==> src/rtl/rr_grant_fsm.sv <==
// Round-robin grant FSM: registered one-hot grant with hold limit,
// forced pre-emption and a one-cycle idle gap on every handover.
module rr_grant_fsm #(
    parameter int N        = 4,
    parameter int MAX_HOLD = 8
) (
    input  logic                 clk,
    input  logic                 rstn,
    input  logic [N-1:0]         req,
    output logic [N-1:0]         gnt,
    output logic [$clog2(N)-1:0] gnt_id,
    output logic                 busy,
    output logic                 preempt
);

    localparam int IW = $clog2(N);
    localparam int HW = $clog2(MAX_HOLD + 1);

    localparam logic [IW-1:0] LAST_ID = IW'(N - 1);
    localparam logic [HW-1:0] HMAX    = HW'(MAX_HOLD);
    localparam logic [N-1:0]  ONE_N   = {{(N-1){1'b0}}, 1'b1};

    typedef enum logic [1:0] {
        IDLE  = 2'd0,
        GRANT = 2'd1,
        GAP   = 2'd2
    } state_t;

    state_t        state_q, state_d;
    logic [N-1:0]  gnt_q, gnt_d;
    logic [IW-1:0] gnt_id_q, gnt_id_d;
    logic [IW-1:0] ptr_q, ptr_d;
    logic [HW-1:0] hcnt_q, hcnt_d;
    logic          preempt_q, preempt_d;

    logic [IW-1:0] win;
    logic [IW-1:0] ptr_after_owner;
    logic          others_req;

    // First requester found scanning upward from the rotation pointer, wrapping at N.
    function automatic logic [IW-1:0] pick(input logic [N-1:0] r, input logic [IW-1:0] p);
        logic [IW-1:0] w;
        logic [IW-1:0] idx_v;
        logic          found;
        int            idx;
        w     = '0;
        found = 1'b0;
        for (int i = 0; i < N; i++) begin
            idx   = (int'(p) + i) % N;
            idx_v = IW'(idx);
            if (!found && r[idx_v]) begin
                w     = idx_v;
                found = 1'b1;
            end
        end
        return w;
    endfunction

    assign win             = pick(req, ptr_q);
    assign ptr_after_owner = (gnt_id_q == LAST_ID) ? '0 : gnt_id_q + IW'(1);
    assign others_req      = |(req & ~gnt_q);

    // Next-state and next-output decode; owner is whoever gnt_id_q names.
    always_comb begin
        state_d   = state_q;
        gnt_d     = gnt_q;
        gnt_id_d  = gnt_id_q;
        ptr_d     = ptr_q;
        hcnt_d    = hcnt_q;
        preempt_d = 1'b0;
        case (state_q)
            IDLE, GAP: begin
                if (|req) begin
                    state_d  = GRANT;
                    gnt_d    = ONE_N << win;
                    gnt_id_d = win;
                    hcnt_d   = HW'(1);
                end else begin
                    state_d  = IDLE;
                    gnt_d    = '0;
                    gnt_id_d = '0;
                end
            end
            GRANT: begin
                if (!req[gnt_id_q]) begin
                    // Voluntary release takes priority over a coincident timeout.
                    state_d  = GAP;
                    gnt_d    = '0;
                    gnt_id_d = '0;
                    ptr_d    = ptr_after_owner;
                end else if ((hcnt_q == HMAX) && others_req) begin
                    state_d   = GAP;
                    gnt_d     = '0;
                    gnt_id_d  = '0;
                    ptr_d     = ptr_after_owner;
                    preempt_d = 1'b1;
                end else if (hcnt_q != HMAX) begin
                    // Saturate so a lone owner can hold indefinitely.
                    hcnt_d = hcnt_q + HW'(1);
                end
            end
            default: begin
                state_d  = IDLE;
                gnt_d    = '0;
                gnt_id_d = '0;
            end
        endcase
    end

    // State and output registers; reset clears the grant asynchronously.
    always_ff @(posedge clk or negedge rstn) begin
        if (!rstn) begin
            state_q   <= IDLE;
            gnt_q     <= '0;
            gnt_id_q  <= '0;
            ptr_q     <= '0;
            hcnt_q    <= '0;
            preempt_q <= 1'b0;
        end else begin
            state_q   <= state_d;
            gnt_q     <= gnt_d;
            gnt_id_q  <= gnt_id_d;
            ptr_q     <= ptr_d;
            hcnt_q    <= hcnt_d;
            preempt_q <= preempt_d;
        end
    end

    assign gnt     = gnt_q;
    assign gnt_id  = gnt_id_q;
    assign busy    = (state_q != IDLE);
    assign preempt = preempt_q;

endmodule
==> config.mk <==
export PLATFORM = ihp-sg13g2
export DESIGN_NAME = rr_grant_fsm
export DESIGN_NICKNAME = d
export VERILOG_FILES = /design/src/rtl/rr_grant_fsm.sv
export SDC_FILE = /design/constraint.sdc
export NUM_CORES = 1
export LEC_CHECK = 0
export BUFFER_PORTS_ARGS = -buffer_cell sg13g2_buf_4
export CORE_AREA = 30 30 93 96
export DETAILED_ROUTE_END_ITERATION = 16
export DIE_AREA = 0 0 123 126
export GPL_TIMING_DRIVEN = 0
export SYNTH_ARGS = -nofsm -noshare
export SYNTH_HDL_FRONTEND = slang
export SYNTH_SLANG_ARGS = --single-unit
==> constraint.sdc <==
create_clock -name clk -period 1.3 [get_ports clk]
set_input_delay 0.13 -clock clk [delete_from_list [all_inputs] [get_ports clk]]
set_output_delay 0.13 -clock clk [all_outputs]
set_load 0.005 [all_outputs]
==> results.md, run 1 <==
- Area delta synth->final: 17.63%
- Share of layout cells above drive strength 1: 21.15%
- Largest family of logic cells by synthesized area: simple AND/OR/NAND/NOR gates
- Die Area: 15,500 sq um
- Slowest-stage cell, CP: mux4_1
- Mean Syn Cell Area: 17.36 sq um
- Final Wtd Congestion: 0.4748
- CP arrival: 1140 ps
- Drt via density: 5.981
- Reg2Reg Depth: 5
- CTS tree: built
- Via count: 622
- Commonest non-fill, non-tap cell in the layout: dfrbpq_1
- DRC viols: 0
- R2R setup slack: 230 ps
- DRT iter0 DRCs: 58
- GRT Residual Overflow: 0
- Worst-Skew Late Latency: 180 ps
- Post-synthesis mux area share: 6.423%
- Area of the core: 4010 sq um
- Fin Setup TNS: 0 ps
- Final setup fails: 0
- Simple-Gate Fraction of Synth Area: 23.55%
- Vias in the first global route: 647
- Compound-cell area share of the yosys netlist: 12.59%
- Final Net Count: 111
- Worst Setup Start Kind: register
- Flop and latch count out of synthesis: 15
- Crit path max-delay family: multiplexers
- Worst slew pin tran: 247.9 ps
- Max VDD drop: 7.107 mV
- Synth Warn #: 1
- Setup WS pre-CTS: 259.1 ps
- Clk pin slew, worst setup/hold paths: 50 ps
- Critical Path RT: 1370 ps
- Max Buffers Root-to-Sink: 2
- CTS sink cnt: 15
- Setup Skew: 6.952 ps
- Io pins: 14
- CP bufs+invs: 1
- Pwr per Cell Area: 1036 nW/um^2
- Die height: 126 um
- First-pass GRT wire length: 4140 um
- FF-to-FF End: ptr_q[1]$_DFFE_PN0P_
- Post-CTS sizing: 0
- Final ANT Viol Nets: 0
- Leak Pwr: 0.1517 uW
- Well Taps: 0
- CTS Buf Count: 5
- Worst R2R Start: gnt_id[0]$_DFFE_PN0P_
- CTS Root Cell: buf_2
- Fmax: 934.9 MHz
- N_diodes: 0
- PortBufs: 13
- Max-fanout violation count: 0
- Post-CTS Setup Inserts: 0
- Global-route usage over all layers: 2.442%
- Worst-path fanout max: 4
- Seq/Total Area, Yosys: 51.01%
- Relative slew slack: 90.11%
- Worst hold start: req[2]
- Hold path depth: 4
- Most frequent cells in the layout: dfrbpq_1, buf_4, inv_1, nand2b_1, o21ai_1
- Initial antenna violation count: 0
- DR pass1 iterations: 4
- Yosys cell types: 25
- Final worst slack: 230.4 ps
- Final hold vios: 0
- Syn nets: 89
- Crit path cell chain: mux4_1, inv_1, a21oi_1, nand2b_1, mux2_1
- Hold buffers post-CTS: 0
- DIE WIDTH: 123 um
- Number of max-cap violations: 0
- RSZ-0062 raised after global routing: no
- Mapped Area: 1441 sq um
- Worst min path class: input pin to register
- Avg WL per Cell: 24.72 um
- Htree depth: 2
- Initial Util: 35.93%
- Cells after Synth: 83
- Xor and xnor fraction of the mapped netlist area: 1.008%
- Critical path's largest stage delay: 270 ps
- Worst Setup End Kind: register
- Final period util: 82.28%
- Min Clock Period, post-route: 1070 ps
- DP HPWL: 2000 um
- Num rows: 17
- DRT Wirelength: 2571 um
- Hold path endpoint: gnt[0]$_DFFE_PN0P_
- Largest net degree at the start of global routing: 9
- Final Max Slew Viols: 0
- Crit Path Class: register to register
- Status: finished clean
logic make-up after synthesis:
group,Yosys count
AO/OA/AOI/OAI,18
flip-flops,15
multiplexers,4
XOR/XNOR,1
AND/OR/NAND/NOR,34
buffers and inverters,11
layout make-up:
cell class / count / area [sq um]
clock inverter: 1 / 5.443
fill: 261 / 2315
timing repair buffer: 15 / 203.2
clock buffer: 5 / 45.36
sequential: 15 / 734.8
buffer: 1 / 23.59
multi-input combinational: 57 / 627.8
inverter: 10 / 54.43
power breakdown:
part | total [uW] | internal [uW] | switching [uW]
sequential | 974 | 862 | 112
clock | 184 | 78.3 | 106
combinational | 596 | 353 | 244
Yosys cell counts:
library cell / instances / share of area [%]
nand3_1: 1 / 0.63
nor2b_2: 1 / 0.88
buf_8: 1 / 1.6
nor4_2: 1 / 1.5
dfrbpq_1: 15 / 51
or2_1: 2 / 1.3
and3_1: 2 / 1.8
nor2_1: 3 / 1.5
a21o_1: 3 / 2.6
mux4_1: 1 / 2.6
mux2_1: 3 / 3.8
a21oi_1: 3 / 1.9
o21ai_1: 10 / 6.3
a221oi_1: 1 / 1.0
and2_1: 1 / 0.63
nand3b_1: 4 / 3.5
nor3_1: 1 / 0.63
inv_1: 10 / 3.8
nand2_1: 4 / 2.0
xor2_1: 1 / 1.0
a22oi_1: 1 / 0.75
and2_2: 1 / 0.76
nand2b_1: 10 / 6.3
nor2b_1: 1 / 0.63
nand4_1: 2 / 1.5
worst max path at each step:
| stage | start | to | slack (ps) | cells past startpoint |
|---|---|---|---|---|
| final | gnt_id[0]$_DFFE_PN0P_ | ptr_q[1]$_DFFE_PN0P_ | 230 | 5 |
| after global routing | gnt[3]$_DFFE_PN0P_ | gnt_id[1]$_DFFE_PN0P_ | 160 | 5 |
| after CTS | gnt_id[0]$_DFFE_PN0P_ | hcnt_q[3]$_DFFE_PN0P_ | 220 | 5 |
| after detailed placement | gnt_id[0]$_DFFE_PN0P_ | ptr_q[1]$_DFFE_PN0P_ | 260 | 5 |
| after global placement | gnt_id[0]$_DFFE_PN0P_ | ptr_q[1]$_DFFE_PN0P_ | 280 | 5 |
| after floorplan | gnt_id[0]$_DFFE_PN0P_ | hcnt_q[3]$_DFFE_PN0P_ | 350 | 6 |
per-layer routing:
layer	up-vias	wire (um)	GRT usage (%)
Metal5	-	0	0
Metal1	338	-	-
Metal3	10	1059	3.715
Metal4	0	56	0
Metal2	274	1454	6.394
registers in the layout, summed over array words and instances, names as in the netlist:
signal / flops
hcnt_q: 4
gnt: 4
preempt: 1
ptr_q: 2
state_q: 2
gnt_id: 2
per-stage QoR:
stage / total power [uW] / hold WS (ps) / cells / area (sq um) / util, %
6_report: 1755 / 302.7 / 104 / 1695 / 42.26
5_1_grt: 1856 / 309.1 / 104 / 1695 / 42.26
4_1_cts: 1776 / 295.3 / 104 / 1695 / 42.26
3_5_place_dp: 1591 / 301.6 / 98 / 1644 / 41.00
3_3_place_gp: 1571 / 287.2 / 96 / 1629 / 40.63
2_1_floorplan: 1361 / 227.0 / 83 / 1441 / -
worst register-to-register path: cells and delay by family (launching register included):
| kind | cells | stage delay, ps |
|---|---|---|
| buf+inv | 1 | 40 |
| compound gates | 1 | 60 |
| mux | 2 | 430 |
| simple gates | 1 | 180 |
| flops | 1 | 240 |
Note: power is estimated with default switching activity, not from simulation.
==> run 2, diff against run 1 <==
==> constraint.sdc (replaced) <==
create_clock -name clk -period 0.9 [get_ports clk]
set_input_delay 0.09 -clock clk [delete_from_list [all_inputs] [get_ports clk]]
set_output_delay 0.09 -clock clk [all_outputs]
set_load 0.005 [all_outputs]
==> run 2 against run 1 <==
  * The run now ends with negative setup slack unresolved
  * Utilization is 5.0 points higher
  * Critical path depth decreased by 1
  * Power rose by 58%
  * Final area up 12%
  * Non-clock buffer count is 19 higher
  * Flip-flop and latch count unchanged
  * Sequential power increased by 46%
  * Clock skew is 5.9 ps higher
  * Setup slack worse by 290 ps
  * Clock power grew 60%
  * Cell count increased by 20%
  * Die area is the same
  * Critical endpoint unchanged
  * Largest cell class unchanged
==> results.md, run 2 (synthesis gave the netlist of run 1 again) <==
- Status: finished with violations
- Drt via density: 5.448
- Largest net degree at the start of global routing: 9
- Post-route cell area: 1894 sq um
- Crit path max-delay family: simple AND/OR/NAND/NOR gates
- Seq pwr share: 51.3%
- Tot Pwr: 2778 uW
- Via count: 681
- Fill count: 248
- GRT Residual Overflow: 0
- Htree depth: 2
- Final worst slack: -60.28 ps
- Die Area: 15,500 sq um
- DP HPWL: 2103 um
- Final setup fails: 9
- CTS Root Cell: buf_2
- DRC viols: 0
- Number of max-cap violations: 0
- First-pass GRT wire length: 4766 um
- Avg WL per Cell: 23.42 um
- Relative slew slack: 89.57%
- Vias in the first global route: 739
- Worst-path fanout max: 4
- Global-route usage over all layers: 2.822%
- CP bufs+invs: 0
- Worst min path class: input pin to register
- Critical path's largest stage delay: 210 ps
- Clk network pwr share: 10.6%
- Setup Skew: 12.90 ps
- Worst slew pin tran: 261.6 ps
- DRT Wirelength: 2928 um
- Worst hold start: req[2]
- Final period util: 106.7%
- CTS sink cnt: 15
- DR pass1 iterations: 3
- Num rows: 17
- Cell Int Power: 2028 uW
- Worst Setup SP: hcnt_q[2]$_DFFE_PN0P_
- Initial antenna violation count: 0
- Pwr per Cell Area: 1466 nW/um^2
- Dpl cell area: 1651 sq um
- Area of the core: 4010 sq um
- CTS Buf Count: 5
- Share of layout cells above drive strength 1: 32.00%
- Well Taps: 0
- Worst-Skew Late Latency: 190 ps
- Area delta synth->final: 31.49%
- Metal2 Wirelength: 1876 um
- Clk pin slew, worst setup/hold paths: 60 ps
- Most frequent cells in the layout: buf_1, buf_4, inv_1, o21ai_1, dfrbpq_2
- Failing checks: negative setup slack
- Metal4 wire length: 8 um
- DIE WIDTH: 123 um
- WL Metal3: 1042 um
- Hold buffers post-CTS: 0
- Initial Util: 35.93%
- Worst R2R Start: hcnt_q[2]$_DFFE_PN0P_
- Slowest-stage cell, CP: dfrbpq_1
- Leak Pwr: 0.1416 uW
- Max VDD drop: 12.99 mV
- Worst Setup End Kind: register
- Final Max Slew Viols: 0
- Min Clock Period, post-route: 960.3 ps
- N_diodes: 0
- NetSw: 749.8 uW
- Comb pwr share: 38.1%
- Final Net Count: 130
- Commonest non-fill, non-tap cell in the layout: buf_1
- Worst Setup Start Kind: register
- Crit path cell chain: nor4_2, a21oi_2, nand2b_2, mux2_1
- CTS tree: built
- Die height: 126 um
- Final ANT Viol Nets: 0
- Max-fanout violation count: 0
- Final hold vios: 0
- Critical Path RT: 980 ps
- RSZ-0062 raised after global routing: yes
- Final Wtd Congestion: 0.4732
- DRT iter0 DRCs: 64
- Max Buffers Root-to-Sink: 2
- Fmax: 1041 MHz
- Io pins: 14
- Crit Path Class: register to register
- PortBufs: 13
- Sw Ratio: 26.99%
- CP arrival: 1040 ps
[run 2: cell type report]
type | count | area [sq um] | share of cell area (%)
Inverter | 10 | 56.25 | 2.969
Clock buffer | 7 | 59.88 | 3.161
Timing Repair Buffer | 35 | 366.5 | 19.35
Sequential cell | 15 | 753.0 | 39.75
Clock inverter | 1 | 5.443 | 0.2874
Multi-Input combinational cell | 57 | 653.2 | 34.48
[run 2: path summary, 6_finish.rpt]
path / to / slack, ps / cells past startpoint
max: ptr_q[1]$_DFFE_PN0P_ / -60 / 4
min: gnt_id[0]$_DFFE_PN0P_ / 260 / 4
max reg2reg: ptr_q[1]$_DFFE_PN0P_ / -60 / 4
min reg2reg: hcnt_q[3]$_DFFE_PN0P_ / 300 / 1
max in group asynchronous: gnt[0]$_DFFE_PN0P_ / 530 / 2
min in group asynchronous: state_q[0]$_DFFE_PN0P_ / 310 / 2
[run 2: repair_timing]
| item | in CTS | in global routing |
|---|---|---|
| pin swaps | 8 | 8 |
| resized for setup | 9 | 8 |
| endpoints found under the setup margin | 13 | 14 |
| setup buffers | 16 | 6 |
[run 2: routing by layer]
layer,share of wire [%],vias to the layer above,track usage [%]
Metal1,-,380,-
Metal2,64,295,8.425
Metal3,36,6,3.512
Metal4,0.27,0,0
Metal5,0,-,0
[run 2: worst register-to-register path, stage by stage, from the launching register on]
cell and delay, ps:
dfrbpq_1 210, nor4_2 200, a21oi_2 130, nand2b_2 160, mux2_1 150
[run 2: power by group through the flow]
stage	clock [uW]	sequential, uW	combinational [uW]
floorplan	0	1390	585
global placement	0	1420	855
detailed placement	0	1430	878
CTS	302	1420	959
global route	323	1450	1170
finish	295	1420	1060
[run 2: per-stage QoR]
stage	hold WS [ps]	instances	utilization (%)	worst slack, ps	setup TNS (ps)
global route	264.0	125	47.24	-120.3	-1248
finish	264.3	125	47.24	-60.28	-279.8
detailed placement	289.6	98	41.18	-116.0	-910.1
floorplan	187.0	83	-	-30.08	-32.18
CTS	260.0	121	45.70	-61.02	-342.1
global placement	285.3	96	40.81	-95.74	-633.6
==> run 3, diff against run 2 <==
==> constraint.sdc (replaced) <==
create_clock -name clk -period 0.8 [get_ports clk]
set_input_delay 0.08 -clock clk [delete_from_list [all_inputs] [get_ports clk]]
set_output_delay 0.08 -clock clk [all_outputs]
set_load 0.005 [all_outputs]
==> run 3 against run 2 <==
  * The run still ends with negative setup slack unresolved
  * Flip-flop and latch count did not move
  * First-iteration DRC count decreased by 1.6%
  * Critical path depth increased by 1
  * Largest cell class unchanged
==> results.md, run 3 (synthesis gave the netlist of run 1 again) <==
- Crit Path Class: register to register
- Die Area: 15,500 sq um
- GRT Residual Overflow: 0
- Initial antenna violation count: 0
- Clk pin slew, worst setup/hold paths: 60 ps
- Via count: 673
- Die height: 126 um
- N_diodes: 0
- Most frequent cells in the layout: buf_1, buf_4, inv_1, o21ai_1
- Area of the core: 4010 sq um
- RSZ-0062 raised after global routing: yes
- Fmax: 1005 MHz
- Worst min path class: input pin to register
- CTS sink cnt: 15
- DP HPWL: 2035 um
- DIE WIDTH: 123 um
- Worst-path fanout max: 5
- Global-route usage over all layers: 2.725%
- Clk network pwr share: 10.9%
- Htree depth: 2
- Worst hold slack: 254.5 ps
- CTS tree: built
- Tot Pwr: 3095 uW
- Max-fanout violation count: 0
- Final design utilization: 46.29%
- Final Net Count: 127
- Relative slew slack: 90.16%
- Metal2 Wirelength: 1856 um
- CTS Root Cell: buf_2
- Avg WL per Cell: 23.87 um
- Area delta synth->final: 28.84%
- Commonest non-fill, non-tap cell in the layout: buf_1
- Final hold vios: 0
- Post-route cell area: 1856 sq um
- First-pass GRT wire length: 4536 um
- Critical Path RT: 840 ps
- Number of max-cap violations: 0
- Well Taps: 0
- Io pins: 14
- Metal4 wire length: 49 um
- Worst slew pin tran: 246.8 ps
- Largest net degree at the start of global routing: 9
- PortBufs: 13
- Hold buffers post-CTS: 0
- Share of layout cells above drive strength 1: 29.51%
- DR pass1 iterations: 4
- Cell Int Power: 2232 uW
- DRT iter0 DRCs: 63
- Failing checks: negative setup slack
- Register area: 745.7 sq um
- Sw Ratio: 27.87%
- Final worst slack: -195.4 ps
- Max VDD drop: 8.426 mV
- Status: finished with violations
- WL Metal3: 1007 um
- Comb pwr share: 37.7%
- Num rows: 17
- Seq pwr share: 51.5%
- Setup Skew: 10.39 ps
- Final Max Slew Viols: 0
- Worst Setup End Kind: register
- DRT Wirelength: 2912 um
- Worst Setup Start Kind: register
- Dpl cell area: 1653 sq um
- Initial Util: 35.93%
- Vias in the first global route: 701
- Worst-Skew Late Latency: 190 ps
- Final ANT Viol Nets: 0
- Final setup fails: 15
- Final Wtd Congestion: 0.4731
- Pwr per Cell Area: 1667 nW/um^2
- Fill count: 255
- Final period util: 124.4%
- NetSw: 862.6 uW
- Multi-input logic area: 660.4 sq um
- Leak Pwr: 0.1425 uW
- Min Clock Period, post-route: 995.4 ps
- Drt via density: 5.516
- CTS Buf Count: 5
- Max Buffers Root-to-Sink: 2
- CP arrival: 1040 ps
- DRC viols: 0
## run 3: metal layers
metal / share of wire, % / GRT usage (%)
Metal2: 64 / 8.127
Metal3: 35 / 3.399
Metal4: 1.7 / 0
Metal5: 0 / 0
## run 3: cell type report
type	count	share of cell area [%]
Sequential cell	15	40.18
Multi-Input combinational cell	57	35.58
Timing Repair Buffer	32	17.79
Clock buffer	7	3.226
Inverter	10	2.933
Clock inverter	1	0.2933
## run 3: path summary, 6_finish.rpt
path	startpoint	end	slack, ps	cells past startpoint
worst max-delay path	gnt_id[0]$_DFFE_PN0P_	hcnt_q[0]$_DFFE_PN0P_	-200	5
max in group asynchronous	rstn	preempt$_DFF_PN0_	190	3
worst max register to register	gnt_id[0]$_DFFE_PN0P_	hcnt_q[0]$_DFFE_PN0P_	-200	5
worst min register to register	hcnt_q[3]$_DFFE_PN0P_	hcnt_q[3]$_DFFE_PN0P_	320	1
worst min-delay path	req[2]	gnt[0]$_DFFE_PN0P_	250	4
min in group asynchronous	rstn	gnt[3]$_DFFE_PN0P_	310	2
## run 3: what timing repair did
item,in CTS,in global routing
setup endpoints to repair,15,15
setup buffers,19,4
pin swaps,10,5
resized for setup,10,2
## run 3: per-stage QoR
stage	setup TNS, ps	cells	setup slack (ps)
6_report	-1709	122	-195.4
5_1_grt	-2436	122	-216.3
4_1_cts	-1483	122	-162.4
3_5_place_dp	-2365	98	-212.9
3_3_place_gp	-1932	96	-192.3
2_1_floorplan	-729.1	83	-130.1
## run 3: power groups by stage
stage                     clock network (uW)  logic (uW)  registers [uW]
final                                    336        1170            1590
after global routing                     366        1270            1620
after CTS                                342        1120            1590
after detailed placement                   0         988            1620
after global placement                     0         966            1600
after floorplan                            0         658            1570
## run 3: critical path, cell delays in order (launching register included)
cell      delay, ps
dfrbpq_2        210
mux4_1          250
and2_2          120
buf_2            90
buf_1            80
a22oi_1         100
